This design was run with modified .lib files in place of the original ASAP7 PDK's. Gate delays, capacitances and power were changed (see the excerpt below), so these are not the results of the original ASAP7. The PDK's .lef, .gds and wire RC files are unchanged.

--- src/rtl/rcc_eth_clk_mode_seq.sv ---
// Glitch-safe sequencer for the RCC Ethernet kernel clock mode selects.
// Each mode change gates the MAC clocks off, switches the selects, waits for the ack and a settle time, then re-opens the gate.
module rcc_eth_clk_mode_seq #(
   parameter int GATE_WAIT  = 4,
   parameter int SETTLE_CYC = 8,
   parameter int TIMEOUT    = 256,
   parameter int CW         = 9
) (
   input  logic clk,
   input  logic rst_n,
   input  logic cfg_req,
   input  logic cfg_fes,
   input  logic cfg_epis_2,
   output logic cfg_busy,
   output logic cfg_done,
   output logic cfg_err,
   output logic eth_rcc_fes,
   output logic eth_rcc_epis_2,
   output logic eth_clk_gate_en,
   input  logic rcc_eth_sw_ack
);

   typedef enum logic [2:0] {
      S_IDLE,
      S_GATE_OFF,
      S_SWITCH,
      S_SETTLE,
      S_GATE_ON
   } state_t;

   localparam logic [CW-1:0] C_GATE_LD   = CW'(GATE_WAIT - 1);
   localparam logic [CW-1:0] C_SETTLE_LD = CW'(SETTLE_CYC - 1);
   localparam logic [CW-1:0] C_TO_LD     = CW'(TIMEOUT - 1);

   state_t        r_state, w_state_nxt;
   logic [CW-1:0] r_cnt, w_cnt_nxt;
   logic          r_ack_q;
   logic          r_pending, w_pending_nxt;
   logic [1:0]    r_pend_mode, w_pend_mode_nxt;
   logic [1:0]    r_new_mode, w_new_mode_nxt;
   logic [1:0]    r_old_mode, w_old_mode_nxt;
   logic [1:0]    r_sel, w_sel_nxt;
   logic          r_gate, w_gate_nxt;
   logic          r_busy, w_busy_nxt;
   logic          r_done, w_done_nxt;
   logic          r_err, w_err_nxt;
   logic          w_ack_rise;
   logic          w_cnt_zero;
   logic [1:0]    w_req_mode;
   logic [1:0]    w_target;

   // Only a fresh rising edge counts, so a level left high from an earlier switch is never taken as an ack.
   assign w_ack_rise = rcc_eth_sw_ack & ~r_ack_q;
   assign w_cnt_zero = (r_cnt == '0);
   assign w_req_mode = {cfg_fes, cfg_epis_2};
   assign w_target   = r_pending ? r_pend_mode : w_req_mode;

   always_ff @(posedge clk) begin
      if (!rst_n) begin
         r_state     <= S_IDLE;
         r_cnt       <= '0;
         r_ack_q     <= 1'b0;
         r_pending   <= 1'b0;
         r_pend_mode <= 2'b00;
         r_new_mode  <= 2'b00;
         r_old_mode  <= 2'b00;
         r_sel       <= 2'b00;
         r_gate      <= 1'b1;
         r_busy      <= 1'b0;
         r_done      <= 1'b0;
         r_err       <= 1'b0;
      end else begin
         r_state     <= w_state_nxt;
         r_cnt       <= w_cnt_nxt;
         r_ack_q     <= rcc_eth_sw_ack;
         r_pending   <= w_pending_nxt;
         r_pend_mode <= w_pend_mode_nxt;
         r_new_mode  <= w_new_mode_nxt;
         r_old_mode  <= w_old_mode_nxt;
         r_sel       <= w_sel_nxt;
         r_gate      <= w_gate_nxt;
         r_busy      <= w_busy_nxt;
         r_done      <= w_done_nxt;
         r_err       <= w_err_nxt;
      end
   end

   always_comb begin
      w_state_nxt     = r_state;
      w_cnt_nxt       = r_cnt;
      w_pending_nxt   = r_pending;
      w_pend_mode_nxt = r_pend_mode;
      w_new_mode_nxt  = r_new_mode;
      w_old_mode_nxt  = r_old_mode;
      w_sel_nxt       = r_sel;
      w_gate_nxt      = r_gate;
      w_busy_nxt      = r_busy;
      w_done_nxt      = 1'b0;
      w_err_nxt       = r_err;

      // One-deep, last-wins holding slot for requests arriving mid-sequence.
      if (cfg_req && r_busy) begin
         w_pending_nxt   = 1'b1;
         w_pend_mode_nxt = w_req_mode;
      end

      case (r_state)
         S_IDLE: begin
            if (r_pending || cfg_req) begin
               w_pending_nxt   = r_pending & cfg_req;
               w_pend_mode_nxt = (r_pending & cfg_req) ? w_req_mode : r_pend_mode;
               w_err_nxt       = 1'b0;
               if (w_target == r_sel) begin
                  w_done_nxt = 1'b1;
               end else begin
                  w_new_mode_nxt = w_target;
                  w_old_mode_nxt = r_sel;
                  w_gate_nxt     = 1'b0;
                  w_busy_nxt     = 1'b1;
                  w_cnt_nxt      = C_GATE_LD;
                  w_state_nxt    = S_GATE_OFF;
               end
            end
         end
         S_GATE_OFF: begin
            if (w_cnt_zero) begin
               w_sel_nxt   = r_new_mode;
               w_cnt_nxt   = C_TO_LD;
               w_state_nxt = S_SWITCH;
            end else begin
               w_cnt_nxt = r_cnt - CW'(1);
            end
         end
         S_SWITCH: begin
            if (w_ack_rise) begin
               w_cnt_nxt   = C_SETTLE_LD;
               w_state_nxt = S_SETTLE;
            end else if (w_cnt_zero) begin
               w_sel_nxt   = r_old_mode;
               w_err_nxt   = 1'b1;
               w_cnt_nxt   = C_SETTLE_LD;
               w_state_nxt = S_SETTLE;
            end else begin
               w_cnt_nxt = r_cnt - CW'(1);
            end
         end
         S_SETTLE: begin
            if (w_cnt_zero) begin
               w_gate_nxt  = 1'b1;
               w_done_nxt  = 1'b1;
               w_state_nxt = S_GATE_ON;
            end else begin
               w_cnt_nxt = r_cnt - CW'(1);
            end
         end
         S_GATE_ON: begin
            w_busy_nxt  = 1'b0;
            w_state_nxt = S_IDLE;
         end
         default: w_state_nxt = S_IDLE;
      endcase
   end

   assign cfg_busy        = r_busy;
   assign cfg_done        = r_done;
   assign cfg_err         = r_err;
   assign eth_rcc_fes     = r_sel[1];
   assign eth_rcc_epis_2  = r_sel[0];
   assign eth_clk_gate_en = r_gate;

endmodule
--- config.mk ---
export PLATFORM = asap7
export DESIGN_NAME = rcc_eth_clk_mode_seq
export DESIGN_NICKNAME = d
export VERILOG_FILES = /design/src/rtl/rcc_eth_clk_mode_seq.sv
export SDC_FILE = /design/constraint.sdc
export NUM_CORES = 1
export LEC_CHECK = 0
export BC_NLDM_LIB_FILES = /design/modified/asap7sc7p5t_AO_RVT_FF_nldm_211120.lib /design/modified/asap7sc7p5t_INVBUF_RVT_FF_nldm_220122.lib /design/modified/asap7sc7p5t_OA_RVT_FF_nldm_211120.lib /design/modified/asap7sc7p5t_SIMPLE_RVT_FF_nldm_211120.lib /design/modified/asap7sc7p5t_SEQ_RVT_FF_nldm_220123.lib
export BUFFER_PORTS_ARGS = -buffer_cell BUFx2_ASAP7_75t_R
export CORE_UTILIZATION = 55
export CORNER = BC
export CTS_BUF_LIST = BUFx16f_ASAP7_75t_R
export CTS_CLUSTER_DIAMETER = 50
export DETAILED_ROUTE_END_ITERATION = 6
export PLACE_DENSITY = 0.76
export SYNTH_ARGS = -nofsm -noshare
export SYNTH_HDL_FRONTEND = slang
export SYNTH_SLANG_ARGS = --single-unit
--- constraint.sdc ---
# times in ps, capacitances in fF
create_clock -name clk -period 410 [get_ports clk]
set_input_delay 102.5 -clock clk [delete_from_list [all_inputs] [get_ports clk]]
set_output_delay 102.5 -clock clk [all_outputs]
set_load 5 [all_outputs]
--- asap7_excerpts/config.mk ---
# From asap7/config.mk (excerpt)
# A value set with ?= is a default, which the design's own settings replace.
export DONT_USE_CELLS          = *x1p*_ASAP7* *xp*_ASAP7*
export DONT_USE_CELLS          += SDF* ICG*
export MIN_ROUTING_LAYER       ?= M2
export MIN_CLK_ROUTING_LAYER   ?= M4
export MAX_ROUTING_LAYER       ?= M7
--- asap7_excerpts/tech.lef ---
# From asap7/lef/asap7_tech_1x_201209.lef (excerpt)
LAYER M2
  TYPE ROUTING ;
  DIRECTION HORIZONTAL ;
  WIDTH 0.018 ;
  PITCH 0.045 0.036 ;
END M2
LAYER M3
  TYPE ROUTING ;
  DIRECTION VERTICAL ;
  PITCH 0.036 ;
  WIDTH 0.018 ;
END M3
LAYER M4
  TYPE ROUTING ;
  DIRECTION HORIZONTAL ;
  PITCH 0.048 ;
  WIDTH 0.024 ;
END M4
LAYER M5
  TYPE ROUTING ;
  DIRECTION VERTICAL ;
  PITCH 0.048 ;
  WIDTH 0.024 ;
END M5
LAYER M6
  TYPE ROUTING ;
  DIRECTION HORIZONTAL ;
  PITCH 0.064 ;
  WIDTH 0.032 ;
END M6
LAYER M7
  TYPE ROUTING ;
  DIRECTION VERTICAL ;
  PITCH 0.064 ;
  WIDTH 0.032 ;
  TYPE ROUTING ;
  DIRECTION VERTICAL ;
END M7
# From asap7/lef/asap7sc7p5t_28_R_1x_220121a.lef (excerpt)
SITE asap7sc7p5t
  CLASS CORE ;
  SIZE 0.054 BY 0.270 ;
END asap7sc7p5t
--- asap7_excerpts/setRC.tcl ---
# From asap7/setRC.tcl (excerpt)
# kohm/um and fF/um, for estimates until the routed wires are extracted.
set_layer_rc -layer M2 -resistance 4.62311E-02 -capacitance 1.84542E-01
set_layer_rc -layer M3 -resistance 3.63251E-02 -capacitance 1.53955E-01
set_layer_rc -layer M4 -resistance 2.03083E-02 -capacitance 1.89434E-01
set_layer_rc -layer M5 -resistance 1.93005E-02 -capacitance 1.71593E-01
set_layer_rc -layer M6 -resistance 1.18619E-02 -capacitance 1.76146E-01
set_layer_rc -layer M7 -resistance 1.25311E-02 -capacitance 1.47030E-01
set_wire_rc -signal -resistance 3.23151E-02 -capacitance 1.73323E-01
set_wire_rc -clock -resistance 5.13971E-02 -capacitance 1.44549E-01
--- asap7_excerpts/modified/cells.lib ---
/* modified .lib (not the original values) */
/* An excerpt, not the whole library; the values are the modified ones that the flow read. It holds,
   for a selection of cell families, the type with the most total area after synthesis of run 1.
   Some cells of the worst setup path after synthesis of run 1 are included. Some of that path's
   arcs have their delay table, with only the index points near the path's slews and loads. The
   other tables are samples, cut to their first index points. Units and nominal conditions, the same
   in each file, are given once. Other cells, attributes and tables are omitted. */
/* /design/modified/asap7sc7p5t_AO_RVT_FF_nldm_211120.lib (modified) */
library (asap7sc7p5t_AO_RVT_FF_nldm_211120) {
  delay_model : table_lookup;
  capacitive_load_unit (1,ff);
  leakage_power_unit : "1pW";
  time_unit : "1ps";
  voltage_unit : "1V";
  nom_voltage : 0.77;
  lu_table_template (delay_template_7x7_x1) {
    variable_1 : input_net_transition;
    variable_2 : total_output_net_capacitance;
  }
  power_lut_template (power_template_7x7_x1) {
    variable_1 : input_transition_time;
    variable_2 : total_output_net_capacitance;
  }
  cell (AO21x1_ASAP7_75t_R) {
    area : 0.08748;
    leakage_power () {
      value : 97.598;
    }
    pin (Y) {
      direction : output;
      function : "(A1 * A2) + (B)";
      max_capacitance : 46.08;
      timing () {
        related_pin : "A1";
        timing_sense : positive_unate;
        timing_type : combinational;
        cell_rise (delay_template_7x7_x1) {
          index_1 ("5, 10");
          index_2 ("0.72, 1.44");
          values ( \
            "9.59829, 11.369", \
            "10.2817, 12.0553" \
          );
        }
      }
      internal_power () {
        related_pin : "B";
        when : "(!A1 * !A2)";
        rise_power (power_template_7x7_x1) {
          index_1 ("5, 10, 20");
          index_2 ("0.72, 1.44, 2.88");
          values ( \
            "0.145739, 0.152595, 0.158541", \
            "0.138741, 0.144383, 0.150537", \
            "0.134644, 0.139758, 0.146257" \
          );
        }
      }
    }
    pin (A1) {
      direction : input;
      capacitance : 0.601408;
      rise_capacitance : 0.601408;
      fall_capacitance : 0.593249;
    }
    pin (A2) {
      direction : input;
      capacitance : 0.615148;
      rise_capacitance : 0.615148;
      fall_capacitance : 0.614981;
    }
    pin (B) {
      direction : input;
      capacitance : 0.615429;
      rise_capacitance : 0.608013;
      fall_capacitance : 0.615429;
    }
  }
}
/* /design/modified/asap7sc7p5t_INVBUF_RVT_FF_nldm_220122.lib (modified) */
library (asap7sc7p5t_INVBUF_RVT_FF_nldm_211120) {
  lu_table_template (delay_template_7x7_x1) {
    variable_1 : input_net_transition;
    variable_2 : total_output_net_capacitance;
  }
  cell (BUFx2_ASAP7_75t_R) {
    area : 0.0729;
    leakage_power () {
      value : 68.7131;
    }
    pin (Y) {
      direction : output;
      function : "A";
      max_capacitance : 92.16;
      timing () {
        related_pin : "A";
        timing_sense : positive_unate;
        timing_type : combinational;
        cell_rise (delay_template_7x7_x1) {
          index_1 ("5, 10");
          index_2 ("1.44, 2.88, 5.76");
          values ( \
            "10.5231, 12.4196, 15.7825", \
            "11.7875, 13.6792, 17.0441" \
          );
        }
      }
    }
    pin (A) {
      direction : input;
      capacitance : 0.761695;
      rise_capacitance : 0.761695;
      fall_capacitance : 0.761252;
    }
  }
  cell (INVx1_ASAP7_75t_R) {
    area : 0.04374;
    leakage_power () {
      value : 51.8598;
    }
    pin (Y) {
      direction : output;
      function : "!A";
      max_capacitance : 46.08;
      timing () {
        related_pin : "A";
        timing_sense : negative_unate;
        timing_type : combinational;
        cell_rise (delay_template_7x7_x1) {
          index_1 ("5, 10");
          index_2 ("0.72, 1.44");
          values ( \
            "4.47881, 6.18182", \
            "5.75337, 7.632" \
          );
        }
      }
    }
    pin (A) {
      direction : input;
      capacitance : 0.683716;
      rise_capacitance : 0.683678;
      fall_capacitance : 0.683716;
    }
  }
}
/* /design/modified/asap7sc7p5t_OA_RVT_FF_nldm_211120.lib (modified) */
library (asap7sc7p5t_OA_RVT_FF_nldm_211120) {
  lu_table_template (delay_template_7x7_x1) {
    variable_1 : input_net_transition;
    variable_2 : total_output_net_capacitance;
  }
  power_lut_template (power_template_7x7_x1) {
    variable_1 : input_transition_time;
    variable_2 : total_output_net_capacitance;
  }
  cell (OA211x2_ASAP7_75t_R) {
    area : 0.11664;
    leakage_power () {
      value : 171.397;
    }
    pin (Y) {
      direction : output;
      function : "(A1 * B * C) + (A2 * B * C)";
      max_capacitance : 92.16;
      timing () {
        related_pin : "A2";
        timing_sense : positive_unate;
        timing_type : combinational;
        cell_fall (delay_template_7x7_x1) {
          index_1 ("40, 80");
          index_2 ("1.44, 2.88, 5.76");
          values ( \
            "30.3195, 32.9173, 37.171", \
            "38.2313, 40.9883, 45.4541" \
          );
        }
      }
      internal_power () {
        related_pin : "C";
        when : "(!A1 * A2 * B)";
        rise_power (power_template_7x7_x1) {
          index_1 ("5, 10");
          index_2 ("1.44, 2.88");
          values ( \
            "0.268477, 0.275495", \
            "0.265987, 0.272768" \
          );
        }
      }
    }
    pin (A1) {
      direction : input;
      capacitance : 0.741397;
      rise_capacitance : 0.735195;
      fall_capacitance : 0.741397;
    }
    pin (A2) {
      direction : input;
      capacitance : 0.781474;
      rise_capacitance : 0.780992;
      fall_capacitance : 0.781474;
    }
    pin (B) {
      direction : input;
      capacitance : 0.598713;
      rise_capacitance : 0.598713;
      fall_capacitance : 0.589499;
    }
    pin (C) {
      direction : input;
      capacitance : 0.612748;
      rise_capacitance : 0.612748;
      fall_capacitance : 0.601625;
    }
  }
  cell (OAI21x1_ASAP7_75t_R) {
    area : 0.11664;
    pin (Y) {
      direction : output;
      function : "(!A1 * !A2) + (!B)";
      max_capacitance : 46.08;
      timing () {
        related_pin : "A1";
        timing_sense : negative_unate;
        timing_type : combinational;
        cell_rise (delay_template_7x7_x1) {
          index_1 ("10, 20, 40");
          index_2 ("0.72, 1.44");
          values ( \
            "8.58175, 10.3545", \
            "10.9434, 13.136", \
            "14.1547, 17.0068" \
          );
        }
      }
    }
    pin (A1) {
      direction : input;
      capacitance : 1.69772;
      rise_capacitance : 1.69772;
      fall_capacitance : 1.67814;
    }
    pin (A2) {
      direction : input;
      capacitance : 1.47812;
      rise_capacitance : 1.47633;
      fall_capacitance : 1.47812;
    }
    pin (B) {
      direction : input;
      capacitance : 1.88908;
      rise_capacitance : 1.88823;
      fall_capacitance : 1.88908;
    }
  }
}
/* /design/modified/asap7sc7p5t_SIMPLE_RVT_FF_nldm_211120.lib (modified) */
library (asap7sc7p5t_SIMPLE_RVT_FF_nldm_250407) {
  lu_table_template (delay_template_7x7) {
    variable_1 : input_net_transition;
    variable_2 : total_output_net_capacitance;
  }
  cell (AND2x2_ASAP7_75t_R) {
    area : 0.08748;
    cell_leakage_power : 97.7868;
    leakage_power () {
      value : 97.7868;
    }
    pin (Y) {
      direction : output;
      function : "(A * B)";
      max_capacitance : 92.16;
    }
    pin (A) {
      direction : input;
      capacitance : 0.678632;
      rise_capacitance : 0.678632;
      fall_capacitance : 0.665083;
    }
    pin (B) {
      direction : input;
      capacitance : 0.692413;
      rise_capacitance : 0.691367;
      fall_capacitance : 0.692413;
    }
  }
  cell (AND4x2_ASAP7_75t_R) {
    area : 0.11664;
    pin (Y) {
      direction : output;
      function : "(A * B * C * D)";
      max_capacitance : 92.16;
      timing () {
        related_pin : "C";
        timing_sense : positive_unate;
        timing_type : combinational;
        cell_rise (delay_template_7x7) {
          index_1 ("10, 20");
          index_2 ("1.44, 2.88, 5.76, 11.52");
          values ( \
            "19.5372, 21.9256, 25.8124, 32.3675", \
            "20.595, 22.9813, 26.8655, 33.4216" \
          );
        }
      }
    }
    pin (A) {
      direction : input;
      capacitance : 0.788218;
      rise_capacitance : 0.786922;
      fall_capacitance : 0.788218;
    }
    pin (B) {
      direction : input;
      capacitance : 0.73637;
      rise_capacitance : 0.73637;
      fall_capacitance : 0.723259;
    }
    pin (C) {
      direction : input;
      capacitance : 0.73364;
      rise_capacitance : 0.73364;
      fall_capacitance : 0.720104;
    }
    pin (D) {
      direction : input;
      capacitance : 0.754918;
      rise_capacitance : 0.754918;
      fall_capacitance : 0.740245;
    }
  }
  cell (NAND2x1_ASAP7_75t_R) {
    area : 0.08748;
    cell_leakage_power : 108.074;
    leakage_power () {
      value : 108.074;
    }
    pin (Y) {
      direction : output;
      function : "(!A) + (!B)";
      max_capacitance : 46.08;
      timing () {
        related_pin : "A";
        timing_sense : negative_unate;
        timing_type : combinational;
        cell_rise (delay_template_7x7) {
          index_1 ("5, 10");
          index_2 ("0.72, 1.44, 2.88");
          values ( \
            "6.82435, 8.58634, 12.0114", \
            "8.2667, 10.0392, 13.4876" \
          );
        }
      }
    }
    pin (A) {
      direction : input;
      capacitance : 1.31636;
      rise_capacitance : 1.31636;
      fall_capacitance : 1.27528;
    }
    pin (B) {
      direction : input;
      capacitance : 1.31827;
      rise_capacitance : 1.31631;
      fall_capacitance : 1.31827;
    }
  }
  cell (NOR2x1_ASAP7_75t_R) {
    area : 0.08748;
    cell_leakage_power : 75.6903;
    leakage_power () {
      value : 75.6903;
    }
    pin (Y) {
      direction : output;
      function : "(!A * !B)";
      max_capacitance : 46.08;
      timing () {
        related_pin : "A";
        timing_sense : negative_unate;
        timing_type : combinational;
        cell_fall (delay_template_7x7) {
          index_1 ("5, 10, 20, 40");
          index_2 ("2.88, 5.76, 11.52");
          values ( \
            "12.4383, 19.327, 32.9878", \
            "14.0154, 20.9331, 34.6048", \
            "17.2216, 24.1817, 37.8703", \
            "22.2835, 30.5669, 44.4835" \
          );
        }
      }
    }
    pin (A) {
      direction : input;
      capacitance : 1.43806;
      rise_capacitance : 1.38963;
      fall_capacitance : 1.43806;
    }
    pin (B) {
      direction : input;
      capacitance : 1.45753;
      rise_capacitance : 1.45753;
      fall_capacitance : 1.45494;
    }
  }
  cell (OR3x1_ASAP7_75t_R) {
    area : 0.08748;
    cell_leakage_power : 69.8944;
    leakage_power () {
      value : 69.8944;
    }
    pin (Y) {
      direction : output;
      function : "(A) + (B) + (C)";
      max_capacitance : 46.08;
      timing () {
        related_pin : "A";
        timing_sense : positive_unate;
        timing_type : combinational;
        cell_rise (delay_template_7x7) {
          index_1 ("5, 10");
          index_2 ("0.72, 1.44, 2.88");
          values ( \
            "6.79016, 8.20495, 10.8567", \
            "7.7467, 9.16327, 11.8202" \
          );
        }
      }
    }
    pin (A) {
      direction : input;
      capacitance : 0.810582;
      rise_capacitance : 0.810582;
      fall_capacitance : 0.809059;
    }
    pin (B) {
      direction : input;
      capacitance : 0.760352;
      rise_capacitance : 0.74581;
      fall_capacitance : 0.760352;
    }
    pin (C) {
      direction : input;
      capacitance : 0.801372;
      rise_capacitance : 0.785122;
      fall_capacitance : 0.801372;
    }
  }
  cell (XNOR2x2_ASAP7_75t_R) {
    area : 0.16038;
    cell_leakage_power : 175.976;
    leakage_power () {
      value : 175.976;
    }
    pin (Y) {
      direction : output;
      function : "(A * B) + (!A * !B)";
      max_capacitance : 92.16;
      timing () {
        related_pin : "A";
        timing_sense : non_unate;
        timing_type : combinational;
        cell_rise (delay_template_7x7) {
          index_1 ("5, 10, 20");
          index_2 ("1.44, 2.88");
          values ( \
            "20.5279, 22.7727", \
            "21.6718, 23.9219", \
            "23.6738, 25.921" \
          );
        }
      }
    }
    pin (A) {
      direction : input;
      capacitance : 1.04977;
      rise_capacitance : 1.04356;
      fall_capacitance : 1.04977;
    }
    pin (B) {
      direction : input;
      capacitance : 0.98391;
      rise_capacitance : 0.98391;
      fall_capacitance : 0.89067;
    }
  }
}
/* /design/modified/asap7sc7p5t_SEQ_RVT_FF_nldm_220123.lib (modified) */
library (asap7sc7p5t_SEQ_RVT_FF_nldm_220123) {
  lu_table_template (delay_template_7x7) {
    variable_1 : input_net_transition;
    variable_2 : total_output_net_capacitance;
  }
  power_lut_template (passive_power_template_7x1) {
    variable_1 : input_transition_time;
  }
  cell (DFFHQNx1_ASAP7_75t_R) {
    area : 0.2916;
    leakage_power () {
      value : 192.893;
    }
    pin (QN) {
      direction : output;
      function : "IQN";
      max_capacitance : 46.08;
      timing () {
        related_pin : "CLK";
        timing_sense : non_unate;
        timing_type : rising_edge;
        cell_rise (delay_template_7x7) {
          index_1 ("5, 10");
          index_2 ("0.72, 1.44, 2.88");
          values ( \
            "20.5905, 22.6226, 25.9451", \
            "21.55, 23.5578, 26.884" \
          );
        }
      }
    }
    pin (CLK) {
      direction : input;
      capacitance : 0.605532;
      rise_capacitance : 0.600241;
      fall_capacitance : 0.605532;
      internal_power () {
        when : "(!D * !QN)";
        fall_power (passive_power_template_7x1) {
          index_1 ("5, 10, 20");
          values ( \
            "0.598549, 0.593718, 0.589418" \
          );
        }
      }
    }
    pin (D) {
      direction : input;
      capacitance : 0.720766;
      rise_capacitance : 0.720766;
      fall_capacitance : 0.718337;
    }
    ff (IQN,IQNN) {
      clocked_on : "CLK";
      next_state : "!D";
    }
  }
}
# results with the modified .lib
Word level (Yosys, flattened, before mapping). Cells that the tools add are included.

Input port bits: 6. Logic and storage cells: 87. Output and inout bits: 6. Flip-flop bits (word level): 26.

Reductions and logical operators: 16. $add $sub $neg: 1. Bitwise logic cells: 4. Multiplexer cells: 40. Eq/ne operators: 14.

Operator list (number): $mux W9 (6); $pmux W9 S4 (1); $mux W3 (6); $mux W2 (8); $reduce_and A4 Y1 (4); $ne A2 B2 Y1 const B (7); $mux W1 (13); $pmux W3 S4 (1); $logic_not A9 Y1 (1); $sub A9 B1 Y9 const B (1); $pmux W1 S2 (4); $reduce_bool A2 Y1 (4); $eq A3 B2 Y1 const B (2); $ne A3 B3 Y1 const B (2); $reduce_and A3 Y1 (2); $reduce_and A5 Y1 (1); $pmux W2 S2 (1); $reduce_bool A4 Y1 (1); $eq A3 B1 Y1 const B (1); $eq A3 B3 Y1 const B (1); $logic_not A3 Y1 (1); $and A1 B1 Y1 (2); $eq A2 B2 Y1 (1); $not A1 Y1 (2); other kinds (2) (2).

Longest topological paths before layout. Gate-level depths: netlist of run 1.

Word-level depth: 5. Mapped depth: 8.

Worst setup path before layout of run 1. OpenSTA, ideal clock, no wires.

Path kind: input to register. Start point: input cfg_fes. End point: register r_gate (netlist: eth_clk_gate_en). Data arrival time: 219.1 ps. Path buffers: 0. Path slack: 181.7 ps. Stages: 6. Cell sequence: NOR2x1 -> OAI21x1 -> AND4x2 -> NOR2x1 -> OA211x2 -> INVx1.

Cells in the longest elaborated chain, start to end: 4.

RTL lines: start, declared (line 12) `input logic cfg_fes,`; $mux W2 (line 56) `assign w_target = r_pending ? r_pend_mode : w_req_mode;`; $eq A2 B2 Y1 (line 113) `if (w_target == r_sel) begin`; $ne A2 B2 Y1 (no line); $reduce_and A4 Y1 (no line); end signal, assigned (line 81) `r_gate <= w_gate_nxt;`; end, declared (line 43) `logic r_gate, w_gate_nxt;`.

Every way passes these cells. A chain may end at the register's enable or synchronous reset.

Worst setup path in the final report of run 1.
Start point: input cfg_epis_2. End point: register r_cnt[5].

Cells in the longest elaborated chain, start to end: 4.

RTL lines: start, declared (line 13) `input logic cfg_epis_2,`; $mux W2 (line 56); $eq A2 B2 Y1 (line 113); $ne A2 B2 Y1 (no line); $reduce_and A4 Y1 (no line); end signal, assigned (line 74) `r_cnt <= w_cnt_nxt;`; end, declared (line 36) `logic [CW-1:0] r_cnt, w_cnt_nxt;`.

Every way passes these cells.

Use of the excerpt's cells after synthesis of run 1.
Instances and area: DFFHQNx1 (number 26, area of all instances 7.582 um^2); OA211x2 (number 16, area of all instances 1.866 um^2); AO21x1 (number 15, area of all instances 1.312 um^2); INVx1 (number 29, area of all instances 1.268 um^2); NAND2x1 (number 12, area of all instances 1.050 um^2); AND2x2 (number 11, area of all instances 0.962 um^2); NOR2x1 (number 10, area of all instances 0.875 um^2); OAI21x1 (number 7, area of all instances 0.816 um^2); OR3x1 (number 9, area of all instances 0.787 um^2); AND4x2 (number 5, area of all instances 0.583 um^2); BUFx2 (number 3, area of all instances 0.219 um^2); XNOR2x2 (number 1, area of all instances 0.160 um^2); types not in the excerpt (11) (number 30, area of all instances 3.149 um^2); total (number 174, area of all instances 20.631 um^2).

Cell delays on the worst setup path before layout of run 1. OpenSTA, ideal clock, no wires.

Path kind: input to register. Input arrival: 102.5 ps.

Arcs: NOR2x1 (timing arc A->Y, edges rise->fall, slew at the input 0.0 ps, load 4.12 fF, arc delay 13.8 ps, output arrival 116.3 ps); OAI21x1 (timing arc A1->Y, edges fall->rise, slew at the input 24.6 ps, load 0.73 fF, arc delay 11.7 ps, output arrival 128.0 ps); AND4x2 (timing arc C->Y, edges rise->rise, slew at the input 13.8 ps, load 5.15 fF, arc delay 25.4 ps, output arrival 153.4 ps); NOR2x1 (timing arc A->Y, edges rise->fall, slew at the input 17.0 ps, load 8.53 fF, arc delay 29.8 ps, output arrival 183.2 ps); OA211x2 (timing arc A2->Y, edges fall->fall, slew at the input 47.7 ps, load 0.68 fF, arc delay 30.5 ps, output arrival 213.7 ps); INVx1 (timing arc A->Y, edges fall->rise, slew at the input 8.8 ps, load 0.72 fF, arc delay 5.4 ps, output arrival 219.1 ps).

Data arrival time: 219.1 ps. Data required time: 400.8 ps. Path slack: 181.7 ps.

# results with the modified .lib
==> flow_summary.toml, run 1 <==
[sta]
relSlewSlack_pct = 80.01
rsz0062_at_grt = "no"
timing.final.setup_violations = 0
timing_worst_slew_pin_value_ps = 63.98
skew_ps = 2.515
min_period_ps = 222.9
totalNegativeSetupSlack_ps = 0
final_worst_path_cycle_share_pct = 54.35
fmaxAchievable_ghz = 4.487
hold_viol_final = 0
slew_viol_final = 0
post-route-worst-setup-slack_ps = 187.1

[setup_path]
cell_family_with_the_largest_share_of_critical_path_delay = "compound AO/OA/AOI/OAI gates"
sort_of_element_at_the_end_of_the_critical_path = "flip-flop"
rrSetupSlack_ps = 217
path_cells = "BUFx2, NOR2x1, OAI21x1, AND4x2, OA21x2, NOR2x1, AO32x1"
critical_path.slowest_cell = "OA21x2"
worst_setup_path_startpoint = "cfg_epis_2"
timing.critical_path.from_type = "input pin"
worstPathArrival_ps = 245
library_cell_appearing_most_often_on_the_critical_path = "NOR2x1"
critPathKind = "input pin to flip-flop"
worstReg2RegEnd = "r_cnt[5]$_SDFFE_PN0P_"
worstSetupPathDepth = 7
ff2ff_path_depth = 7
largest_incremental_delay_on_the_critical_path_ps = 32
critical_path.max_fanout = 12
cp.buffers_inverters = 1
required_ps = 432
rr_startpoint = "r_cnt[0]$_SDFFE_PN0P_"

[logic_synthesis]
post-synth-top-area-cell = "DFFHQNx1"
share_of_the_yosys_chip_area_belonging_to_registers_pct = 36.75
synthesis.area_per_instance_sq_um = 0.1186
synth_cell_type_count = 23
synth-main-ff-cell = "DFFHQNx1"
synth-warning-count = 1
synthMostInstantiatedCell = "INVx1"
synthesis.nets = 180
synth_largest_type_area_fraction_pct = 36.75
syn-instance-count = 174
area_of_the_mapped_netlist_sq_um = 20.63
async_flop_share_pct = 0
synth_cell_count_leaders = "INVx1, DFFHQNx1, OA211x2"
synth_top_cells_by_area = "DFFHQNx1, OA211x2, AO21x1, INVx1, NAND2x1"
synth.ff_latch_count = 26

[placed_design]
place.gp.congestion = 0.4701
place.detailed.hpwl_microns = 253.8
dpl_worst_slack_ps = 160.5
io_buffer_count = 11

[clock_network]
root_buffer = "BUFx16f"
worst_setup_hold_path_clk_slew_ps = 10
cts.path.max_buffers = 2
cts.repair.resized = 0
cts_buffers = 3
clk-insertion-delay-late_ps = 26
holdBufCountCts = 0
post-cts-setup-buffers = 0
cts_tree = "built"
clock_sink_count = 26
clock_tree.htree_level_count = 1

[detailed_routing]
finalWirelength_microns = 333
number_of_remaining_drc_errors = 0
dr.first_iter.drc_count = 44
first_pass_iters = 3
via_count = 1494
m4WireLength_microns = 19
detail-route-antenna-nets = 0
post_drt_wl_per_cell_microns = 1.454
wl_m3_microns = 167
sum_of_routed_wire_segments_on_m2_microns = 134
drt-vias-per-instance = 6.524

[min_path]
timing.hold.worst_endpoint = "cfg_err$_SDFFE_PN0P_"
timing.hold.worst.start = "cfg_err$_SDFFE_PN0P_"
worstHoldPathType = "flip-flop to flip-flop"
worst_hold_path.num_cells = 2

[global_routing]
grt_overall_usage_pct = 6.624
via_count_of_the_first_global_routing_pass = 1369
globalRoute.totalOverflow = 0
grt_start_max_net_pins = 31
wire_length_of_the_first_global_routing_pass_microns = 576

[layout]
layout-drive-gt1-share_pct = 33.51
antenna-diode-count = 0
final_nets = 192
area.growth.synth_to_final_pct = 13.43

[die]
io_pins = 12
die_width_microns = 8.124
row_count = 22
coreArea_sq_um = 35.93
die_h_microns = 8.124
initial_utilization_pct = 57.43
die_area_sq_um = 66.00

[run]
cap_viol_max_count = 0

[power]
leakagePower_nw = 18.65
finalPower_mw = 0.6680
vdd_drop_max_mv = 7.861
powerDensity_nw_per_um2 = 28550

[status]
run_status = "finished clean"
[final cells by class]
type	instances	area (sq um)
clock buffers	3	0.9623
repair buffers	11	0.8019
well taps	44	1.283
inverters	30	1.327
fillers	201	12.52
flip-flops and latches	26	7.582
multi-input cells	114	11.36
clock inverters	1	0.08748
[cell families (layout without fill, tap and decap cells)]
logic type / Yosys count / in the layout / synth area share [%]
compound gates: 49 / 49 / 25.16
xor+xnor: 1 / 1 / 0.7774
buf+inv: 34 / 45 / 8.198
flops: 26 / 26 / 36.75
simple gates: 64 / 64 / 29.12
[per-stage QoR]
step | hold slack (ps) | instances | util (%) | area (sq um)
5_1_grt | 33.08 | 229 | 65.14 | 23.40
6_report | 32.46 | 229 | 65.14 | 23.40
3_3_place_gp | 31.44 | 225 | 62.22 | 22.35
4_1_cts | 32.62 | 229 | 65.14 | 23.40
2_1_floorplan | 30.71 | 174 | - | 20.63
3_5_place_dp | 32.44 | 225 | 62.22 | 22.35
[per-layer routing]
metal | track usage, % | vias to the layer above | share of wire, %
M1 | - | 618 | -
M2 | 14.49 | 803 | 40
M3 | 13.48 | 61 | 50
M4 | 1.685 | 12 | 5.7
M5 | 2.490 | 0 | 3.6
M6 | 0 | 0 | 0
M7 | 0 | - | 0
[worst min-delay path: cells and delay by family, from the launching register on]
family	cells	cell delay [ps]
compound gates	1	6
flops	1	24
simple gates	1	9
[state kept, by name (all words and copies together) (netlist names)]
signal / cells
r_cnt: 9
r_state: 3
r_new_mode: 2
r_old_mode: 2
r_pend_mode: 2
r_sel: 2
cfg_busy: 1
cfg_done: 1
cfg_err: 1
eth_clk_gate_en: 1
r_ack_q: 1
r_pending: 1
[cells in the final DEF, fill, tap and decap left out, types with 4 or more instances in the layout]
cell type  count
OAI21x1        7
OR3x1          9
NOR2x1        10
INVx1         29
AND3x1         9
AO21x1        15
AO32x1         4
AND4x2         5
NAND2x1       12
DFFHQNx1      26
AND2x2        11
BUFx2         11
OA21x2         6
OA211x2       16
[how the worst max path moves through the flow]
stage	end
after floorplan	eth_clk_gate_en$_SDFFE_PN1P_
after global placement	eth_clk_gate_en$_SDFFE_PN1P_
after detailed placement	eth_clk_gate_en$_SDFFE_PN1P_
after CTS	r_cnt[3]$_SDFFE_PN0P_
after global routing	eth_clk_gate_en$_SDFFE_PN1P_
final	r_cnt[5]$_SDFFE_PN0P_
[report_power, final]
group          switching (mW)  internal [mW]  total [mW]
clock network          0.0427         0.0891       0.132
registers              0.0365          0.128       0.164
logic                   0.200          0.172       0.372
total                   0.279          0.389       0.668
(Power assumes the default switching activity.)
==> run 2: changes to the inputs <==
clock period = 215 ps   (was 410 ps; I/O delays follow)
# results with the modified .lib
==> run 2 against run 1 <==
  * Register-to-register slack got worse by 190 ps
  * Die area unchanged
  * Clock skew decreased by 0.80 ps
  * Largest cell class unchanged
==> flow_summary.toml, run 2 (same netlist as run 1, synthesis figures left out) <==
[status]
run_status = "finished clean"

[layout]
area.growth.synth_to_final_pct = 13.28
layout.cells.most_common = "INVx1"
largest_reg_flops = 9
final_area_sq_um = 23.37
finalCoreUtilization_pct = 65.06
layout.cells.most_common_list = "INVx1, DFFHQNx1, OA211x2, AO21x1, NAND2x1"
layout_top_registers = "r_cnt: 9 flops, r_state: 3 flops"
largest-register = "r_cnt"
layout-drive-gt1-share_pct = 33.51
antenna-diode-count = 0
finalNonFillerCells = 229
final_nets = 192
n_fill_cell = 202

[sta]
skew_ps = 1.713
totalNegativeSetupSlack_ps = 0
final_worst_path_cycle_share_pct = 89.32
relSlewSlack_pct = 78.69
rsz0062_at_grt = "no"
fmaxAchievable_ghz = 5.207
timing_worst_slew_pin_value_ps = 68.18
slew_viol_final = 0
timing.final.setup_violations = 0
min_period_ps = 192.0
hold_viol_final = 0

[setup_path]
worstSetupPathDepth = 7
cell_family_with_the_largest_share_of_critical_path_delay = "simple AND/OR/NAND/NOR gates"
critical_path.max_fanout = 12
worstPathArrival_ps = 214
timing.critical_path.from_type = "flip-flop"
sort_of_element_at_the_end_of_the_critical_path = "flip-flop"
largest_incremental_delay_on_the_critical_path_ps = 31
critPathKind = "flip-flop to flip-flop"
cp.buffers_inverters = 0
critical_path.slowest_cell = "DFFHQNx1"
path_cells = "AND4x2, AND5x2, AND3x2, OR3x2, OA21x2, NOR2x1, AO32x1"
required_ps = 237
ff2ff_path_depth = 7

[die]
coreArea_sq_um = 35.93
row_count = 22
die_area_sq_um = 66.00
initial_utilization_pct = 57.43
io_pins = 12
die_h_microns = 8.124
die_width_microns = 8.124

[detailed_routing]
drt-vias-per-instance = 6.463
via_count = 1480
finalWirelength_microns = 335
first_pass_iters = 2
post_drt_wl_per_cell_microns = 1.463
number_of_remaining_drc_errors = 0
dr.first_iter.drc_count = 33
detail-route-antenna-nets = 0

[placed_design]
io_buffer_count = 11
dp.cells = 225
postPlaceCellArea_sq_um = 22.35
place.gp.congestion = 0.4669
place.detailed.hpwl_microns = 253.5

[clock_network]
cts_buffers = 3
post-cts-setup-buffers = 0
worst_setup_hold_path_clk_slew_ps = 8
clock_sink_count = 26
cts_tree = "built"
clk-insertion-delay-late_ps = 25
root_buffer = "BUFx16f"
clock_tree.htree_level_count = 1
holdBufCountCts = 0
cts.repair.resized = 0
cts.path.max_buffers = 2

[global_routing]
grt_start_max_net_pins = 31
grt_overall_usage_pct = 6.754
gr-usage-m4_pct = 1.498
wire_length_of_the_first_global_routing_pass_microns = 585
via_count_of_the_first_global_routing_pass = 1391
globalRoute.totalOverflow = 0
groute.layer.m3.usage_pct = 13.76
use_m2_pct = 14.88
top_usage_layer = "M2"

[power]
vdd_drop_max_mv = 14.71
finalPower_mw = 1.268
leakagePower_nw = 18.60
powerDensity_nw_per_um2 = 54260

[run]
cap_viol_max_count = 0

[min_path]
worst_hold_path.num_cells = 2
worstHoldPathType = "flip-flop to flip-flop"
## run 2: metal layers
layer | vias to the layer above | wire length, microns
M6 | 0 | 0
M3 | 52 | 173
M4 | 12 | 14
M7 | - | 0
M1 | 618 | -
M5 | 0 | 12
M2 | 798 | 135
## run 2: worst paths after layout
check,start,to,slack [ps]
max,r_cnt[0]$_SDFFE_PN0P_,r_cnt[5]$_SDFFE_PN0P_,23
min,cfg_err$_SDFFE_PN0P_,cfg_err$_SDFFE_PN0P_,32
max reg2reg,r_cnt[0]$_SDFFE_PN0P_,r_cnt[5]$_SDFFE_PN0P_,23
min reg2reg,cfg_err$_SDFFE_PN0P_,cfg_err$_SDFFE_PN0P_,32
## run 2: final cells by class
type,instances,area (sq um),area share [%]
flip-flops and latches,26,7.582,32.44
clock inverters,1,0.05832,0.2495
repair buffers,11,0.8019,3.431
clock buffers,3,0.9623,4.117
multi-input cells,114,11.36,48.60
inverters,30,1.327,5.677
well taps,44,1.283,5.490
## run 2: tightest hold or removal path: cells and delay by family (launching register included)
family,cells,cell delay [ps]
and+or+nand+nor,1,9
AOI/OAI and AO/OA,1,6
DFF,1,24
## run 2: power breakdown
part	internal [mW]	total, mW	switching, mW
clock	0.169	0.247	0.0785
sequential	0.244	0.314	0.0705
combinational	0.329	0.707	0.378
total	0.741	1.27	0.527
## run 2: stage by stage
stage | setup WS, ps | hold WS, ps
CTS | 23.44 | 31.83
floorplan | 35.43 | 30.71
global placement | 16.03 | 31.49
detailed placement | 14.86 | 31.71
finish | 22.95 | 31.56
global route | 14.79 | 33.10
==> run 3: changes to the inputs <==
PLACE_DENSITY = 0.75   (was 0.76)
REMOVE_ABC_BUFFERS = 1   (was unset)
# results with the modified .lib
==> run 3 against run 2 <==
  * Via count grew 1.0%
  * Critical path type unchanged
  * Cell area grew 0.12%
  * First-iteration DRC count grew 42%
  * Combinational power grew 2%
  * Register-to-register slack is essentially flat
  * Critical path depth is the same
  * Clock skew grew 0.52 ps
==> flow_summary.toml, run 3 (same netlist as run 1, synthesis figures left out) <==
[power]
switching_power_mw = 0.5296
vdd_drop_max_mv = 14.44
cellInternalPower_mw = 0.7456
power.share.clock_pct = 18.9
powerDensity_nw_per_um2 = 54490
combinationalPowerShare_pct = 56.4
leakagePower_nw = 18.60
sw_frac_of_total_pct = 41.53
power.share.sequential_pct = 24.7

[placed_design]
place.detailed.hpwl_microns = 266.9
dp.cells = 226
dpl_worst_slack_ps = 12.36
io_buffer_count = 11
place.gp.congestion = 0.4722

[setup_path]
worstReg2RegEnd = "r_cnt[3]$_SDFFE_PN0P_"
critical_path.max_fanout = 12
required_ps = 237
timing.critical_path.from_type = "flip-flop"
ff2ff_path_depth = 7
sort_of_element_at_the_end_of_the_critical_path = "flip-flop"
rr_startpoint = "r_cnt[0]$_SDFFE_PN0P_"
rrSetupSlack_ps = 22
worstPathArrival_ps = 215
critPathKind = "flip-flop to flip-flop"

[layout]
layout_top_registers = "r_cnt: 9 flops, r_state: 3 flops"
largest-register = "r_cnt"
finalNonFillerCells = 229
largest_reg_flops = 9
layout.cells.most_common_list = "INVx1, DFFHQNx1, OA211x2, AO21x1, NAND2x1"
final_nets = 193
layout-drive-gt1-share_pct = 33.51
n_fill_cell = 204
layout.cells.most_common = "INVx1"
area.growth.synth_to_final_pct = 13.43
antenna-diode-count = 0

[die]
die_h_microns = 8.124
coreArea_sq_um = 35.93
row_count = 22
io_pins = 12
initial_utilization_pct = 57.43
die_area_sq_um = 66.00
die_width_microns = 8.124

[sta]
fmaxAchievable_ghz = 5.183
post-route-worst-setup-slack_ps = 22.05
totalNegativeSetupSlack_ps = 0
relSlewSlack_pct = 77.12
final_worst_path_cycle_share_pct = 89.75
min_period_ps = 193.0
slew_viol_final = 0
timing_worst_slew_pin_value_ps = 73.22
hold_viol_final = 0
skew_ps = 2.228
rsz0062_at_grt = "no"
timing.final.setup_violations = 0

[detailed_routing]
m4WireLength_microns = 28
first_pass_iters = 4
detail-route-antenna-nets = 0
post_drt_wl_per_cell_microns = 1.550
via_count = 1495
wl_m3_microns = 178
drt-vias-per-instance = 6.528
sum_of_routed_wire_segments_on_m2_microns = 141
number_of_remaining_drc_errors = 0
finalWirelength_microns = 355
dr.first_iter.drc_count = 47
top_layer_used = "M5"

[clock_network]
cts.path.max_buffers = 2
clk-insertion-delay-late_ps = 25
cts_tree = "built"
cts_buffers = 3
root_buffer = "BUFx16f"
worst_setup_hold_path_clk_slew_ps = 8
clock_tree.htree_level_count = 1
post-cts-setup-buffers = 0
holdBufCountCts = 0
clock_sink_count = 26
cts.repair.resized = 0

[status]
run_status = "finished clean"

[min_path]
timing.hold.worst_endpoint = "cfg_err$_SDFFE_PN0P_"
timing.hold.worst.start = "cfg_err$_SDFFE_PN0P_"
worst_hold_path.num_cells = 2
worstHoldPathType = "flip-flop to flip-flop"

[run]
cap_viol_max_count = 0

[global_routing]
grt_overall_usage_pct = 6.867
via_count_of_the_first_global_routing_pass = 1391
globalRoute.totalOverflow = 0
wire_length_of_the_first_global_routing_pass_microns = 588
grt_start_max_net_pins = 31
-- run 3: worst max-delay path by stage --
stage,depth (start not counted),to,slack (ps),start
after detailed placement,7,r_cnt[3]$_SDFFE_PN0P_,12,cfg_fes
after CTS,7,r_cnt[3]$_SDFFE_PN0P_,24,r_cnt[0]$_SDFFE_PN0P_
after floorplan,7,r_cnt[3]$_SDFFE_PN0P_,35,r_cnt[0]$_SDFFE_PN0P_
final,7,r_cnt[3]$_SDFFE_PN0P_,22,r_cnt[0]$_SDFFE_PN0P_
after global routing,7,r_cnt[5]$_SDFFE_PN0P_,17,r_cnt[0]$_SDFFE_PN0P_
after global placement,7,r_cnt[5]$_SDFFE_PN0P_,18,cfg_fes
-- run 3: power by group through the flow --
stage               logic, mW  registers [mW]  clock network, mW
floorplan               0.637           0.311                  0
finish                  0.719           0.315              0.242
CTS                     0.719           0.315              0.244
global placement        0.707           0.317                  0
detailed placement      0.713           0.318                  0
global route            0.746           0.320              0.246
-- run 3: layout make-up --
type	instances	area [sq um]	area share [%]
Multi-Input combinational cell	114	11.36	48.54
Sequential cell	26	7.582	32.40
Inverter	30	1.327	5.670
Tap cell	44	1.283	5.483
Clock buffer	3	0.9623	4.112
Timing Repair Buffer	12	0.8894	3.801
-- run 3: layer usage --
metal	vias to the layer above	GRT usage [%]
M1	619	-
M2	800	15.03
M3	63	14.53
M4	13	1.685
M5	0	1.900
M6	0	0
M7	-	0
-- run 3: critical path, stage by stage (launching register included) --
cell and delay, ps:
DFFHQNx1 31, AND4x2 29, AND5x2 27, AND3x2 18, OR3x2 9, OA21x2 29
NOR2x1 20, AO32x1 22
-- run 3: per-stage QoR --
stage	instance area [sq um]	hold slack, ps	utilization (%)	total power, mW
finish	23.40	32.11	65.14	1.275
global route	23.40	33.32	65.14	1.312
CTS	23.40	32.09	65.14	1.278
detailed placement	22.44	31.95	62.46	1.032
global placement	22.44	31.76	62.46	1.024
floorplan	20.27	30.70	-	0.9475
